Note: the PDK is modified. The flow below ran on IHP SG13G2 with a modified .lib file, in which the cells' delays, pin capacitances and power were randomly rescaled. The results are therefore not those of the original IHP SG13G2. The other PDK files (.lef, .gds, wire RC) are unchanged.

===== config.mk =====
export PLATFORM = ihp-sg13g2
export DESIGN_NAME = prog_loader_flat
export DESIGN_NICKNAME = d
export VERILOG_FILES = /design/src/rtl/prog_loader_if.sv /design/src/rtl/prog_loader.sv /design/src/flat_wrapper.sv
export SDC_FILE = /design/constraint.sdc
export NUM_CORES = 1
export LEC_CHECK = 0
export ABC_CLOCK_PERIOD_IN_PS = 1500
export BUFFER_PORTS_ARGS = -buffer_cell sg13g2_buf_2
export CORE_ASPECT_RATIO = 2
export CORE_MARGIN = 20
export CORE_UTILIZATION = 30
export DETAILED_ROUTE_END_ITERATION = 10
export HOLD_SLACK_MARGIN = 0.03
export LIB_FILES = /design/modified/sg13g2_stdcell_typ_1p20V_25C.lib
export PLACE_DENSITY = 0.55
export SLEW_MARGIN = 20
export SYNTH_ARGS = -nofsm -noshare
export SYNTH_HDL_FRONTEND = slang
export SYNTH_SLANG_ARGS = --single-unit

===== constraint.sdc =====
create_clock -name CLK -period 1.5 [get_ports CLK]
set_input_delay 0.375 -clock CLK [delete_from_list [all_inputs] [get_ports CLK]]
set_output_delay 0.375 -clock CLK [all_outputs]
set_load 0.02 [all_outputs]

===== src/rtl/prog_loader_if.sv =====
// Byte-stream input and instruction-memory write bus of the program loader.
// master = loader side, slave = byte source / instruction-memory side.
interface prog_loader_if #(
   parameter int ADDR_W = 8
);
   logic [7:0]        in_data;
   logic              in_valid;
   logic              in_ready;
   logic              mem_we;
   logic [ADDR_W-1:0] mem_addr;
   logic [15:0]       mem_wdata;

   modport master (
      input  in_data,
      input  in_valid,
      output in_ready,
      output mem_we,
      output mem_addr,
      output mem_wdata
   );

   modport slave (
      output in_data,
      output in_valid,
      input  in_ready,
      input  mem_we,
      input  mem_addr,
      input  mem_wdata
   );
endinterface


===== src/rtl/prog_loader.sv =====
// Framed byte-stream loader: assembles big-endian 16-bit words into instruction memory
// and holds the CPU in reset until a full frame is written. Optional checksum: LOADER_CSUM_EN.
//
// state | meaning
// IDLE  | hunting for HDR_BYTE, other bytes discarded
// LEN   | waiting for length byte L
// HI    | waiting for high byte of next word
// LO    | waiting for low byte of next word
// WR    | one-cycle memory write, input stalled
// CSUM  | waiting for checksum byte (LOADER_CSUM_EN only)
// DONE  | frame accepted, CPU released, behaves as IDLE for the incoming byte
module prog_loader #(
   parameter int         ADDR_W    = 8,
   parameter int         BASE_ADDR = 0,
   parameter logic [7:0] HDR_BYTE  = 8'hA5
) (
   input  logic            CLK,
   input  logic            rst,
   prog_loader_if.master   bus,
   output logic            cpu_hold,
   output logic            load_done,
   output logic            load_err
);

   localparam logic [ADDR_W-1:0] BASE    = ADDR_W'(BASE_ADDR);
   localparam int                N_MAX_I = (ADDR_W >= 8) ? 256 : (1 << ADDR_W);
   localparam logic [8:0]        N_MAX   = 9'(N_MAX_I);

   typedef enum logic [2:0] {
      IDLE,
      LEN,
      HI,
      LO,
      WR,
`ifdef LOADER_CSUM_EN
      CSUM,
`endif
      DONE
   } state_t;

   state_t            state;
   state_t            state_nxt;
   logic              ready;
   logic              accept;
   logic              last_word;
   logic [8:0]        cnt;
   logic [ADDR_W-1:0] addr;
   logic [7:0]        hi_byte;
   logic [ADDR_W-1:0] wr_addr;
   logic [15:0]       wr_data;
   logic              hold_q;
   logic              done_q;
`ifdef LOADER_CSUM_EN
   logic [7:0]        xsum;
   logic              err_q;
`endif

   always_ff @(posedge CLK or negedge rst) begin
      if (!rst) state <= IDLE;
      else      state <= state_nxt;
   end

   always_comb begin
      state_nxt = state;
      ready     = (state != WR);
      accept    = bus.in_valid && ready;
      last_word = (cnt == 9'd1);
      case (state)
         IDLE, DONE: begin
            if (accept && (bus.in_data == HDR_BYTE)) state_nxt = LEN;
            else                                     state_nxt = IDLE;
         end
         LEN: if (accept) state_nxt = HI;
         HI:  if (accept) state_nxt = LO;
         LO:  if (accept) state_nxt = WR;
         WR: begin
            if (!last_word) state_nxt = HI;
            else begin
`ifdef LOADER_CSUM_EN
               state_nxt = CSUM;
`else
               state_nxt = DONE;
`endif
            end
         end
`ifdef LOADER_CSUM_EN
         CSUM: begin
            if (accept) state_nxt = (bus.in_data == xsum) ? DONE : IDLE;
         end
`endif
         default: state_nxt = IDLE;
      endcase
   end

   // wr_addr/wr_data are captured only when a complete word is in hand, so the
   // memory bus holds the last written word while the running address moves on.
   always_ff @(posedge CLK or negedge rst) begin
      if (!rst) begin
         cnt     <= '0;
         addr    <= BASE;
         hi_byte <= '0;
         wr_addr <= BASE;
         wr_data <= '0;
         hold_q  <= 1'b1;
         done_q  <= 1'b0;
      end else begin
         case (state)
            IDLE, DONE: begin
               if (accept && (bus.in_data == HDR_BYTE)) begin
                  hold_q <= 1'b1;
                  done_q <= 1'b0;
               end
            end
            LEN: begin
               if (accept) begin
                  cnt  <= (bus.in_data == 8'd0) ? N_MAX : {1'b0, bus.in_data};
                  addr <= BASE;
               end
            end
            HI: begin
               if (accept) hi_byte <= bus.in_data;
            end
            LO: begin
               if (accept) begin
                  wr_addr <= addr;
                  wr_data <= {hi_byte, bus.in_data};
               end
            end
            WR: begin
               addr <= addr + 1'b1;
               cnt  <= cnt - 9'd1;
`ifndef LOADER_CSUM_EN
               if (last_word) begin
                  hold_q <= 1'b0;
                  done_q <= 1'b1;
               end
`endif
            end
`ifdef LOADER_CSUM_EN
            CSUM: begin
               if (accept && (bus.in_data == xsum)) begin
                  hold_q <= 1'b0;
                  done_q <= 1'b1;
               end
            end
`endif
            default: ;
         endcase
      end
   end

`ifdef LOADER_CSUM_EN
   always_ff @(posedge CLK or negedge rst) begin
      if (!rst) begin
         xsum  <= '0;
         err_q <= 1'b0;
      end else begin
         case (state)
            IDLE, DONE: if (accept && (bus.in_data == HDR_BYTE)) err_q <= 1'b0;
            LEN:        if (accept) xsum <= '0;
            HI, LO:     if (accept) xsum <= xsum ^ bus.in_data;
            CSUM:       if (accept && (bus.in_data != xsum)) err_q <= 1'b1;
            default: ;
         endcase
      end
   end

   assign load_err = err_q;
`else
   assign load_err = 1'b0;
`endif

   assign bus.in_ready  = ready;
   assign bus.mem_we    = (state == WR);
   assign bus.mem_addr  = wr_addr;
   assign bus.mem_wdata = wr_data;
   assign cpu_hold      = hold_q;
   assign load_done     = done_q;

endmodule

===== src/flat_wrapper.sv =====
// flat-port wrapper written by rule: the top's interface ports become plain ports
module prog_loader_flat 
#(
   parameter int         ADDR_W    = 8,
   parameter int         BASE_ADDR = 0,
   parameter logic [7:0] HDR_BYTE  = 8'hA5
)
  (CLK, rst, cpu_hold, load_done, load_err, bus_in_data, bus_in_valid, bus_in_ready, bus_mem_we, bus_mem_addr, bus_mem_wdata);
  prog_loader_if #(.ADDR_W(ADDR_W)) bus_i ();
  input  logic CLK;
  input  logic rst;
  output logic cpu_hold;
  output logic load_done;
  output logic load_err;
  input wire logic [$bits(bus_i.in_data)-1:0] bus_in_data;
  input wire logic [$bits(bus_i.in_valid)-1:0] bus_in_valid;
  output wire logic [$bits(bus_i.in_ready)-1:0] bus_in_ready;
  output wire logic [$bits(bus_i.mem_we)-1:0] bus_mem_we;
  output wire logic [$bits(bus_i.mem_addr)-1:0] bus_mem_addr;
  output wire logic [$bits(bus_i.mem_wdata)-1:0] bus_mem_wdata;
  assign bus_i.in_data = bus_in_data;
  assign bus_i.in_valid = bus_in_valid;
  assign bus_in_ready = bus_i.in_ready;
  assign bus_mem_we = bus_i.mem_we;
  assign bus_mem_addr = bus_i.mem_addr;
  assign bus_mem_wdata = bus_i.mem_wdata;
  prog_loader #(.ADDR_W(ADDR_W), .BASE_ADDR(BASE_ADDR), .HDR_BYTE(HDR_BYTE)) u_core (.CLK(CLK), .rst(rst), .bus(bus_i), .cpu_hold(cpu_hold), .load_done(load_done), .load_err(load_err));
endmodule

===== ihp-sg13g2_excerpts/config.mk =====
# Excerpt of ihp-sg13g2/config.mk
# A value set with ?= is a default, which the design's own settings replace.
export DONT_USE_CELLS += \
sg13g2_lgcp_1 \
sg13g2_sighold \
sg13g2_slgcp_1 \
sg13g2_dfrbp_2
export CORE_MARGIN ?= 17.5
export PLACE_DENSITY ?= 0.65
export MIN_ROUTING_LAYER    ?= Metal2
export MAX_ROUTING_LAYER    ?= Metal5

===== ihp-sg13g2_excerpts/tech.lef =====
# Excerpt of ihp-sg13g2/lef/sg13g2_tech.lef
LAYER Metal2
  TYPE ROUTING ;
  DIRECTION VERTICAL ;
  PITCH 0.48 ;
  WIDTH 0.20 ;
END Metal2
LAYER Metal3
  TYPE ROUTING ;
  DIRECTION HORIZONTAL ;
  PITCH 0.42 ;
  WIDTH 0.20 ;
END Metal3
LAYER Metal4
  TYPE ROUTING ;
  DIRECTION VERTICAL ;
  PITCH 0.48 ;
  WIDTH 0.20 ;
END Metal4
LAYER Metal5
  TYPE ROUTING ;
  DIRECTION HORIZONTAL ;
  PITCH 0.42 ;
  WIDTH 0.20 ;
END Metal5
# Excerpt of ihp-sg13g2/lef/sg13g2_stdcell.lef
SITE CoreSite
  CLASS CORE ;
  SIZE 0.48 BY 3.78 ;
END CoreSite

===== ihp-sg13g2_excerpts/setRC.tcl =====
# Excerpt of ihp-sg13g2/setRC.tcl
# kohm/um and pF/um, for estimates until the routed wires are extracted.
set_layer_rc -layer Metal2 -resistance 2.53519E-03 -capacitance 1.69121E-04
set_layer_rc -layer Metal3 -resistance 1.54329E-03 -capacitance 1.82832E-04
set_layer_rc -layer Metal4 -resistance 6.31424E-04 -capacitance 1.66454E-04
set_layer_rc -layer Metal5 -resistance 6.84051E-04 -capacitance 8.57431E-05
set_wire_rc -signal -resistance 2.07259E-03 -capacitance 1.73072E-04
set_wire_rc -clock -resistance 2.48603E-03 -capacitance 1.44812E-04

===== ihp-sg13g2_excerpts/modified/cells.lib =====
/* modified .lib: these are not the original PDK's values */
/* An excerpt, not the whole library; the values are the modified ones that the flow read. Cells:
   for some kinds of gate, the type with the most instances after synthesis (run 1). Some cells of
   the worst setup path after layout (run 1) are included. Delay tables are given for some arcs of
   that path, cut to the rows and columns near its slews and loads. The other tables are samples,
   cut to their first index points. Everything else is left out. */
/* /design/modified/sg13g2_stdcell_typ_1p20V_25C.lib (modified) */
library (sg13g2_stdcell_typ_1p20V_25C) {
  delay_model : table_lookup;
  capacitive_load_unit (1,pf);
  leakage_power_unit : "1pW";
  time_unit : "1ns";
  voltage_unit : "1V";
  nom_voltage : 1.2;
  power_lut_template (POWER_7x7ds1) {
    variable_1 : input_transition_time;
    variable_2 : total_output_net_capacitance;
  }
  lu_table_template (TIMING_DELAY_7x7ds1) {
    variable_1 : input_net_transition;
    variable_2 : total_output_net_capacitance;
  }
  power_lut_template (passive_POWER_7x1ds1) {
    variable_1 : input_transition_time;
  }
  cell (sg13g2_a21oi_1) {
    area : 9.072;
    cell_leakage_power : 100.74;
    pin (Y) {
      direction : "output";
      function : "!((A1*A2)+B1)";
      timing () {
        related_pin : "A1";
        timing_sense : negative_unate;
        timing_type : combinational;
        cell_rise (TIMING_DELAY_7x7ds1) {
          index_1 ("0.0186, 0.0966");
          index_2 ("0.001, 0.0234");
          values ( \
            "0.0675507, 0.257332", \
            "0.104613, 0.304073" \
          );
        }
      }
    }
    pin (A1) {
      direction : "input";
      capacitance : 0.00289336;
    }
    pin (A2) {
      direction : "input";
      capacitance : 0.00292751;
    }
    pin (B1) {
      direction : "input";
      capacitance : 0.00276316;
    }
  }
  cell (sg13g2_and2_1) {
    area : 9.072;
    cell_leakage_power : 60.5484;
    pin (X) {
      direction : "output";
      function : "(A*B)";
      timing () {
        related_pin : "A";
        timing_sense : positive_unate;
        timing_type : combinational;
        cell_rise (TIMING_DELAY_7x7ds1) {
          index_1 ("0.0186, 0.0966, 0.174");
          index_2 ("0.001, 0.0234, 0.039");
          values ( \
            "0.0875127, 0.178308, 0.235996", \
            "0.130003, 0.222083, 0.279671", \
            "0.157887, 0.251057, 0.308943" \
          );
        }
      }
    }
    pin (A) {
      direction : "input";
      capacitance : 0.00292394;
    }
    pin (B) {
      direction : "input";
      capacitance : 0.00291654;
    }
  }
  cell (sg13g2_buf_2) {
    area : 9.072;
    cell_leakage_power : 156.129;
    pin (X) {
      direction : "output";
      function : "A";
    }
    pin (A) {
      direction : "input";
      capacitance : 0.00209541;
    }
  }
  cell (sg13g2_buf_8) {
    area : 23.5872;
    pin (X) {
      direction : "output";
      function : "A";
      timing () {
        related_pin : "A";
        timing_sense : positive_unate;
        timing_type : combinational;
        cell_rise (TIMING_DELAY_7x7ds1) {
          index_1 ("0.0186, 0.0966, 0.174");
          index_2 ("0.001, 0.1872");
          values ( \
            "0.0843643, 0.194354", \
            "0.141455, 0.253219", \
            "0.178597, 0.293327" \
          );
        }
      }
    }
    pin (A) {
      direction : "input";
      capacitance : 0.00685262;
    }
  }
  cell (sg13g2_dfrbpq_1) {
    area : 48.9888;
    cell_leakage_power : 306.31;
    pin (Q) {
      direction : "output";
      function : "IQ";
    }
    pin (CLK) {
      direction : "input";
      capacitance : 0.00246502;
      internal_power () {
        rise_power (passive_POWER_7x1ds1) {
          index_1 ("0.0186, 0.0966, 0.174");
          values ( \
            "0.0128143, 0.0123662, 0.0123968" \
          );
        }
      }
    }
    pin (D) {
      direction : "input";
      capacitance : 0.00126346;
    }
    pin (RESET_B) {
      direction : "input";
      capacitance : 0.00452713;
    }
    ff (IQ,IQN) {
      clear : "RESET_B'";
      clocked_on : "CLK";
      next_state : "D";
    }
  }
  cell (sg13g2_dfrbpq_2) {
    area : 50.8032;
    pin (Q) {
      direction : "output";
      function : "IQ";
      timing () {
        related_pin : "CLK";
        timing_sense : non_unate;
        timing_type : rising_edge;
        cell_fall (TIMING_DELAY_7x7ds1) {
          index_1 ("0.0186, 0.0966, 0.174");
          index_2 ("0.001, 0.0468, 0.078");
          values ( \
            "0.195151, 0.268128, 0.309147", \
            "0.239116, 0.312009, 0.353072", \
            "0.268735, 0.341621, 0.382689" \
          );
        }
      }
    }
    pin (CLK) {
      direction : "input";
      capacitance : 0.00247336;
    }
    pin (D) {
      direction : "input";
      capacitance : 0.00126672;
    }
    pin (RESET_B) {
      direction : "input";
      capacitance : 0.00456634;
    }
    ff (IQ,IQN) {
      clear : "RESET_B'";
      clocked_on : "CLK";
      next_state : "D";
    }
  }
  cell (sg13g2_inv_1) {
    area : 5.4432;
    cell_leakage_power : 40.322;
    pin (Y) {
      direction : "output";
      function : "!(A)";
    }
    pin (A) {
      direction : "input";
      capacitance : 0.00309685;
    }
  }
  cell (sg13g2_inv_2) {
    area : 7.2576;
    pin (Y) {
      direction : "output";
      function : "!(A)";
      timing () {
        related_pin : "A";
        timing_sense : negative_unate;
        timing_type : combinational;
        cell_rise (TIMING_DELAY_7x7ds1) {
          index_1 ("0.0186, 0.0966");
          index_2 ("0.0468, 0.078, 0.1296");
          values ( \
            "0.0918893, 0.139028, 0.216901", \
            "0.13812, 0.18715, 0.265351" \
          );
        }
      }
    }
    pin (A) {
      direction : "input";
      capacitance : 0.00612887;
    }
  }
  cell (sg13g2_mux2_1) {
    area : 18.144;
    cell_leakage_power : 177.364;
    pin (X) {
      direction : "output";
      function : "(!S*A0)+(S*A1)";
      timing () {
        related_pin : "A0";
        timing_sense : positive_unate;
        timing_type : combinational;
        cell_rise (TIMING_DELAY_7x7ds1) {
          index_1 ("0.0186, 0.0966, 0.174");
          index_2 ("0.001, 0.0234, 0.039");
          values ( \
            "0.06221, 0.117818, 0.152772", \
            "0.0901744, 0.146045, 0.181074", \
            "0.109204, 0.165778, 0.20092" \
          );
        }
      }
      internal_power () {
        related_pin : "S";
        rise_power (POWER_7x7ds1) {
          index_1 ("0.0186, 0.0966, 0.174");
          index_2 ("0.001, 0.0234, 0.039");
          values ( \
            "0.00780602, 0.00813334, 0.00815699", \
            "0.00772747, 0.00803819, 0.00808841", \
            "0.00770064, 0.00795047, 0.00800344" \
          );
        }
      }
    }
    pin (A0) {
      direction : "input";
      capacitance : 0.00239127;
    }
    pin (A1) {
      direction : "input";
      capacitance : 0.00248076;
    }
    pin (S) {
      direction : "input";
      capacitance : 0.00434327;
    }
  }
  cell (sg13g2_nand2_1) {
    area : 7.2576;
    cell_leakage_power : 34.9356;
    pin (Y) {
      direction : "output";
      function : "!(A*B)";
      internal_power () {
        related_pin : "B";
        rise_power (POWER_7x7ds1) {
          index_1 ("0.0186, 0.0966");
          index_2 ("0.001, 0.0234, 0.039");
          values ( \
            "0.00141943, 0.00152679, 0.00150883", \
            "0.00130842, 0.00142773, 0.00143152" \
          );
        }
      }
    }
    pin (A) {
      direction : "input";
      capacitance : 0.00282821;
    }
    pin (B) {
      direction : "input";
      capacitance : 0.00291856;
    }
  }
  cell (sg13g2_nand2_2) {
    area : 10.8864;
    pin (Y) {
      direction : "output";
      function : "!(A*B)";
      timing () {
        related_pin : "B";
        timing_sense : negative_unate;
        timing_type : combinational;
        cell_fall (TIMING_DELAY_7x7ds1) {
          index_1 ("0.0966, 0.174");
          index_2 ("0.001, 0.0468, 0.078");
          values ( \
            "0.0636646, 0.18887, 0.263471", \
            "0.0785062, 0.22389, 0.301871" \
          );
        }
      }
    }
    pin (A) {
      direction : "input";
      capacitance : 0.00547979;
    }
    pin (B) {
      direction : "input";
      capacitance : 0.00559887;
    }
  }
  cell (sg13g2_nor2_1) {
    area : 7.2576;
    cell_leakage_power : 43.9495;
    pin (Y) {
      direction : "output";
      function : "!(A+B)";
    }
    pin (A) {
      direction : "input";
      capacitance : 0.00310149;
    }
    pin (B) {
      direction : "input";
      capacitance : 0.00297744;
    }
  }
  cell (sg13g2_nor2_2) {
    area : 10.8864;
    pin (Y) {
      direction : "output";
      function : "!(A+B)";
      timing () {
        related_pin : "A";
        timing_sense : negative_unate;
        timing_type : combinational;
        cell_rise (TIMING_DELAY_7x7ds1) {
          index_1 ("0.0186, 0.0966, 0.174");
          index_2 ("0.001, 0.0234");
          values ( \
            "0.0429401, 0.115761", \
            "0.0683736, 0.149219", \
            "0.0813035, 0.175196" \
          );
        }
      }
    }
    pin (A) {
      direction : "input";
      capacitance : 0.00591939;
    }
    pin (B) {
      direction : "input";
      capacitance : 0.00571641;
    }
  }
  cell (sg13g2_o21ai_1) {
    area : 9.072;
    cell_leakage_power : 64.5864;
    pin (Y) {
      direction : "output";
      function : "!((A1+A2)*B1)";
      timing () {
        related_pin : "A1";
        timing_sense : negative_unate;
        timing_type : combinational;
        cell_rise (TIMING_DELAY_7x7ds1) {
          index_1 ("0.0186, 0.0966");
          index_2 ("0.001, 0.0234");
          values ( \
            "0.0561469, 0.187847", \
            "0.0800926, 0.215067" \
          );
        }
      }
    }
    pin (A1) {
      direction : "input";
      capacitance : 0.00350641;
    }
    pin (A2) {
      direction : "input";
      capacitance : 0.00347422;
    }
    pin (B1) {
      direction : "input";
      capacitance : 0.00333802;
    }
  }
  cell (sg13g2_or2_1) {
    area : 9.072;
    cell_leakage_power : 57.4475;
    pin (X) {
      direction : "output";
      function : "(A+B)";
      timing () {
        related_pin : "A";
        timing_sense : positive_unate;
        timing_type : combinational;
        cell_rise (TIMING_DELAY_7x7ds1) {
          index_1 ("0.0186, 0.0966");
          index_2 ("0.001, 0.0234");
          values ( \
            "0.0800407, 0.173724", \
            "0.132813, 0.22724" \
          );
        }
      }
    }
    pin (A) {
      direction : "input";
      capacitance : 0.00241938;
    }
    pin (B) {
      direction : "input";
      capacitance : 0.00225118;
    }
  }
  cell (sg13g2_tielo) {
    area : 7.2576;
    cell_leakage_power : 38.7582;
    pin (L_LO) {
      direction : "output";
      function : "0";
    }
  }
  cell (sg13g2_xnor2_1) {
    area : 14.5152;
    cell_leakage_power : 120.756;
    pin (Y) {
      direction : "output";
      function : "!(A^B)";
      timing () {
        related_pin : "A";
        timing_sense : non_unate;
        timing_type : combinational;
        cell_rise (TIMING_DELAY_7x7ds1) {
          index_1 ("0.0186, 0.0966");
          index_2 ("0.001, 0.0234, 0.039");
          values ( \
            "0.0582038, 0.199464, 0.295691", \
            "0.0876734, 0.233884, 0.330501" \
          );
        }
      }
    }
    pin (A) {
      direction : "input";
      capacitance : 0.00483474;
    }
    pin (B) {
      direction : "input";
      capacitance : 0.00437595;
    }
  }
}

# results with the modified .lib
* The excerpt's cells in the synthesized netlist (run 1)
** Instances and area
- dfrbpq_1 :: count 54, total area 2645.4 um2
- mux2_1 :: count 34, total area 616.9 um2
- inv_1 :: count 16, total area 87.1 um2
- nand2_1 :: count 14, total area 101.6 um2
- nor2_1 :: count 11, total area 79.8 um2
- a21oi_1 :: count 9, total area 81.6 um2
- o21ai_1 :: count 8, total area 72.6 um2
- buf_2 :: count 6, total area 54.4 um2
- and2_1 :: count 3, total area 27.2 um2
- or2_1 :: count 3, total area 27.2 um2
- buf_8 :: count 2, total area 47.2 um2
- xnor2_1 :: count 2, total area 29.0 um2
- nand2_2 :: count 1, total area 10.9 um2
- nor2_2 :: count 1, total area 10.9 um2
- inv_2 :: count 1, total area 7.3 um2
- tielo :: count 1, total area 7.3 um2
- types not in the excerpt (19) :: count 55, total area 638.5 um2
- all cells :: count 221, total area 4544.9 um2

* Worst setup path after layout (run 1), arc by arc
With extracted wires. A load is pins plus wire; the timer also models wire resistance, so a delay can differ from the table's value at that load.
** Start of the path
- Path type :: reg2out
- Launch clock arrival :: 0.2718 ns
** Arc by arc
- dfrbpq_2 :: timing arc CLK to Q, edge in and out rise to fall, input wire delay 0.0000 ns, input slew 0.0504 ns, fanout 7, load 0.0343 pF, arc delay 0.2656 ns, output arrival 0.5373 ns
- nor2_2 :: timing arc A to Y, edge in and out fall to rise, input wire delay 0.0009 ns, input slew 0.0762 ns, fanout 3, load 0.0164 pF, arc delay 0.1156 ns, output arrival 0.6539 ns
- nand2_2 :: timing arc B to Y, edge in and out rise to fall, input wire delay 0.0002 ns, input slew 0.0980 ns, fanout 2, load 0.0153 pF, arc delay 0.1031 ns, output arrival 0.7571 ns
- inv_2 :: timing arc A to Y, edge in and out fall to rise, input wire delay 0.0001 ns, input slew 0.0885 ns, fanout 8, load 0.0492 pF, arc delay 0.1362 ns, output arrival 0.8935 ns
- buf_8 :: timing arc A to X, edge in and out rise to rise, input wire delay 0.0018 ns, input slew 0.1205 ns, fanout 1, load 0.0221 pF, arc delay 0.1656 ns, output arrival 1.0609 ns
** At the end point
- Arrival :: 1.0612 ns
- Data required time :: 1.1250 ns
- Setup slack :: 0.0638 ns

# results with the modified .lib
==> reports/metrics.cfg, run 1 <==
[timing]
rsz0062_at_grt=true
timing.final.crit_share_pct=95.7
drv_fanout=0
holdWs_ns=0.329
clock_skew_ns=0.00583
fin_ws_ns=0.0638
slew-limit-headroom_pct=88.7
tightest_slew_ns=0.283
setup_tns_ns=0
slew_violations=0
hold_viol=0
layout_min_cycle_time_ns=1.44
fmax_mhz=696
finalSetupViolations=0

[drt]
vias=1882
wl_metal3_um=3170
drc=0
drt-initial-drc-count=99
ant_nets=0
wl_metal2_um=5090
wl_metal4_um=378
first_pass_iters=4
wire_per_inst_um=28.5
routed_via_density=6.21
finalWirelength_um=8640

[synth]
syn_inst=221
synthSimpleGateAreaFrac_pct=14.2
synth_top_area_share_pct=58.2
synthesis.nets=232
synth_area_um2=4550
avgSynthCellArea_um2=20.6
synth_comb_area_leader=simple AND/OR/NAND/NOR gates
synth_ff_type=dfrbpq_1
synth_compound_area_share_pct=8.46
muxShareOfSynthArea_pct=13.6
ys_types=35
ys_seq_elements=54
synth_warnings=1
yosysSeqAreaShare_pct=58.2
ys_top_cells_by_area=dfrbpq_1, mux2_1, nand2_1, a21o_1, a221oi_1
synth_xor_area_share_pct=0.639
synth_area_leader_cell=dfrbpq_1

[critical_path]
startpoint_type=flip-flop
r2r_end=u_core.cnt[8]$_DFFE_PN0P_
cp-endpoint=bus_mem_we
cp.arrival_ns=1.06
crit_fanout=8
regToRegSetupSlack_ns=0.13
cp-end-kind=output port
crit_path_start=u_core.state[1]$_DFFE_PN0P_
crit_type=flip-flop to output port
crit_required_ns=1.12
r2r_cells=5
r2r_start=u_core.state[2]$_DFFE_PN0P_

[power]
worst_ir_drop_vdd_mv=4.90
p_leak_nw=406
p_per_area_nw_per_um2=959

[clock_network]
cts_tree=done
clk_pin_slew_ns=0.05
clock_tree.root_cell=buf_8
clockBufferDepth=2
cts_buffers=9
clkLatencyLatePin_ns=0.27
cts_max_level=3
cts.sinks=54

[place]
dp_slack_ns=-0.0916
io_buffers=38
post-place-cells=289
gp_congestion=0.481
dpl.hpwl_um=6880

[grt]
grt_pass1_wl_um=13300
grt_pass1_vias=1940
grt_max_degree=9
grt_overflow=0
track_usage_pct=4.58
grt_antenna_before_repair=0

[layout]
syn_to_final_growth_pct=18.6
drive_above_1_share_pct=23.1
n_antenna_cell=0
final_cells=303
layout.nets=314

[worst_hold_path]
hold_class=flip-flop to flip-flop

[flow_run]
maxCapViolCount=0

[outcome]
status=finished clean

[floorplanning]
die_x_um=127
start_util_pct=30.9
dieArea_um2=27200
n_tap_cell=0
rows=45
core_area_um2=14700
dieHeight_um=214
ioPinCount=40

metal layers:
metal / vias to the layer above / part of all wire, % / track usage (%)
Metal5: - / 0 / 0
Metal2: 842 / 59 / 13.5
Metal4: 0 / 4.4 / 0
Metal1: 983 / - / -
Metal3: 57 / 37 / 5.75
cell usage after synthesis, types with 5 or more instances:
cell / number
o21ai_1: 8
a21oi_1: 9
nand2_1: 14
nor4_1: 5
nor2_1: 11
inv_1: 16
mux2_1: 34
a21o_1: 7
dfrbpq_1: 54
buf_2: 6
nor3_1: 7
a22oi_1: 5
a221oi_1: 6
flip-flops by register name, summed over array words and instances, names as in the netlist:
| signal | flops |
|---|---|
| u_core.bus.mem_wdata | 16 |
| u_core.cnt | 9 |
| u_core.addr | 8 |
| u_core.bus.mem_addr | 8 |
| u_core.hi_byte | 8 |
| u_core.state | 3 |
| u_core.cpu_hold | 1 |
| u_core.load_done | 1 |
worst min path at each step:
stage,slack (ns),to,startpoint,cells after the start
final,0.33,u_core.bus.mem_addr[6]$_DFFE_PN0P_,u_core.bus.mem_addr[6]$_DFFE_PN0P_,1
after global routing,0.34,u_core.bus.mem_wdata[5]$_DFFE_PN0P_,bus_in_data[5],2
after CTS,0.33,u_core.bus.mem_addr[7]$_DFFE_PN0P_,u_core.addr[7]$_DFFE_PN0P_,1
after detailed placement,0.32,u_core.bus.mem_wdata[11]$_DFFE_PN0P_,u_core.hi_byte[3]$_DFFE_PN0P_,1
after global placement,0.31,u_core.bus.mem_wdata[9]$_DFFE_PN0P_,u_core.hi_byte[1]$_DFFE_PN0P_,1
after floorplan,0.31,u_core.bus.mem_wdata[10]$_DFFE_PN0P_,u_core.hi_byte[2]$_DFFE_PN0P_,1
repair_timing:
item	in CTS	in global routing
hold buffers	0	0
pin swaps	0	1
resized for setup	3	2
setup buffers	0	3
endpoints found under the setup margin	2	5
worst max-delay path, cell delays in order, from the launching register on:
cell      delay [ns]
dfrbpq_2        0.27
nor2_2          0.12
nand2_2         0.10
inv_2           0.14
buf_8           0.17
placed cells by master (no fill, tap or decap), drive strengths merged, types with 7 or more instances in the layout:
cell type and count:
dfrbpq 54, buf 92, inv 17, nand2 15, a21o 7, nor3 8, o21ai 8, nor2 12
mux2 34, a21oi 9
kinds of logic after synthesis:
family                 count (synthesis)
buffers and inverters                 27
AO/OA/AOI/OAI                         35
XOR/XNOR                               2
multiplexers                          34
AND/OR/NAND/NOR                       68
flip-flops                            54
other                                  1
where the power goes:
group	internal, mW	switching (mW)	total (mW)
clock network	0.350	0.316	0.666
logic	0.523	0.596	1.12
registers	3.14	0.237	3.38
total	4.02	1.15	5.17
area by class of cell:
class	instances	area [um2]
fill	954	9310
sequential	54	2650
multi-input combinational	139	1670
timing repair buffer	81	724
clock buffer	11	241
inverter	17	94.3
tie	1	7.26
metrics by stage:
step	utilization, %	power [mW]	area [um2]
after floorplan	-	4.14	4550
after global placement	34.6	4.52	5080
after detailed placement	34.6	4.54	5080
after CTS	36.4	5.20	5360
after global routing	36.7	5.40	5390
final	36.7	5.17	5390
No activity file was read; power rests on OpenSTA's default activity.
==> run 2: changes to the inputs <==
==> constraint.sdc (replaced) <==
create_clock -name CLK -period 1.5 [get_ports CLK]
set_input_delay 0.3 -clock CLK [delete_from_list [all_inputs] [get_ports CLK]]
set_output_delay 0.3 -clock CLK [all_outputs]
set_load 0.02 [all_outputs]
# results with the modified .lib
==> run 2 against run 1 <==
Setup slack improved by 0.031 ns. Design area is 0.40% lower. Cell count grew 0.33%. Via count decreased by 0.74%. Sequential cell count stayed put. Core utilization down 0.15 points. First-iteration DRC count shrank 11%. Clock skew decreased by 0.0015 ns. Global-route usage hardly changed. Critical path depth rose by 1. Non-clock buffer count rose by 1. Clock-buffer cell count unchanged.
==> reports/metrics.cfg, run 2 (same netlist as run 1, synthesis figures left out) <==
[outcome]
status=finished clean

[timing]
fin_ws_ns=0.0952
fmax_mhz=712
timing.final.crit_share_pct=93.7
hold_viol=0
clock_skew_ns=0.00437
tightest_slew_ns=0.372
layout_min_cycle_time_ns=1.40
slew-limit-headroom_pct=85.2
drv_fanout=0
finalSetupViolations=0
slew_violations=0

[power]
p_seq_share_pct=65.3
intPower_mw=4.03
p_sw_mw=1.16
p_total_mw=5.19
p_leak_nw=407
switching_share_pct=22.4
p_per_area_nw_per_um2=967
worst_ir_drop_vdd_mv=5.54
combPwrFrac_pct=22.0
p_clk_share_pct=12.7

[floorplanning]
dieHeight_um=214
core_area_um2=14700
rows=45
start_util_pct=30.9
die_x_um=127
ioPinCount=40
dieArea_um2=27200
n_tap_cell=0

[flow_run]
maxCapViolCount=0

[grt]
grt_pass1_vias=1882
track_usage_pct=4.59
grt_overflow=0
grt_pass1_wl_um=13200
grt_antenna_before_repair=0
grt_max_degree=9

[place]
gp_congestion=0.468
place_area_um2=5060
io_buffers=38
dp_slack_ns=-0.0651
dpl.hpwl_um=6980
post-place-cells=287

[critical_path]
cp-end-kind=flip-flop
crit_fanout=7
startpoint_type=flip-flop
crit_type=flip-flop to flip-flop
crit_required_ns=1.59
cp.arrival_ns=1.49

[layout]
n_antenna_cell=0
largest_reg_flops=16
layout.nets=315
final_common_cell=dfrbpq_1
drive_above_1_share_pct=23.0
final_area_um2=5370
final_cells=304
syn_to_final_growth_pct=18.1
layout_common_cells=dfrbpq_1, buf_2, mux2_1

[drt]
wire_per_inst_um=28.7
finalWirelength_um=8710
first_pass_iters=4
drc=0
drt-initial-drc-count=88
vias=1868
ant_nets=0
routed_via_density=6.14

[clock_network]
cts_buffers=9
clkLatencyLatePin_ns=0.27
clock_tree.root_cell=buf_8
cts_max_level=3
cts.sinks=54
clk_pin_slew_ns=0.05
clockBufferDepth=2
cts_tree=done

[worst_hold_path]
hold_class=input pin to flip-flop

run 2: changes by cell type in the layout (fill, tap and decap cells not counted):
| cell | delta |
|---|---|
| buf_1 | +3 |
| buf_8 | -2 |
| dfrbpq_1 | -2 |
| dfrbpq_2 | +2 |
run 2: metal layers:
layer	up-vias	GRT usage, %	wire length [um]
Metal1	982	-	-
Metal2	851	13.6	5310
Metal4	0	0	230
Metal3	35	5.75	3170
Metal5	-	0	0
run 2: stage by stage:
step	hold WS, ns	setup TNS [ns]	util, %
after floorplan	0.308	0	-
after global routing	0.266	-0.0125	36.5
after detailed placement	0.318	-0.389	34.4
after CTS	0.271	0	36.1
final	0.283	0	36.5
after global placement	0.316	-0.109	34.4
run 2: what timing repair did:
item	4_1_cts	5_1_grt
setup endpoints to repair	1	10
pin swaps	0	4
hold buffers	0	0
resized for setup	1	6
setup buffers	0	6
gates cloned	0	0
run 2: cell type report:
| type | instances | area, um2 |
|---|---|---|
| tie | 1 | 7.26 |
| inverter | 17 | 94.3 |
| clock buffer | 11 | 241 |
| multi-input combinational | 139 | 1670 |
| sequential | 54 | 2650 |
| fill | 962 | 9330 |
| timing repair buffer | 82 | 699 |
run 2: path summary, 6_finish.rpt:
check	start	end	slack (ns)	cells after the start
max in group asynchronous	rst	u_core.hi_byte[6]$_DFFE_PN0P_	0.63	3
max reg2reg	u_core.state[1]$_DFFE_PN0P_	u_core.cnt[8]$_DFFE_PN0P_	0.1	5
min reg2reg	u_core.bus.mem_addr[6]$_DFFE_PN0P_	u_core.bus.mem_addr[6]$_DFFE_PN0P_	0.33	1
min	bus_in_data[5]	u_core.hi_byte[5]$_DFFE_PN0P_	0.28	2
max	u_core.state[1]$_DFFE_PN0P_	u_core.cnt[8]$_DFFE_PN0P_	0.1	5
min in group asynchronous	rst	u_core.bus.mem_addr[5]$_DFFE_PN0P_	0.36	1
run 2: worst max-delay path, stage by stage, from the launching register on:
cell	delay (ns)
dfrbpq_2	0.26
nor2_2	0.10
a22oi_1	0.28
buf_1	0.19
or3_1	0.18
a221oi_1	0.21
run 2: power by group through the flow:
| stage | combinational [mW] | clock [mW] | sequential, mW |
|---|---|---|---|
| 3_3_place_gp | 1.12 | 0 | 3.41 |
| 4_1_cts | 1.14 | 0.680 | 3.39 |
| 2_1_floorplan | 0.648 | 0 | 3.49 |
| 3_5_place_dp | 1.14 | 0 | 3.41 |
| 6_report | 1.14 | 0.659 | 3.39 |
| 5_1_grt | 1.26 | 0.729 | 3.44 |
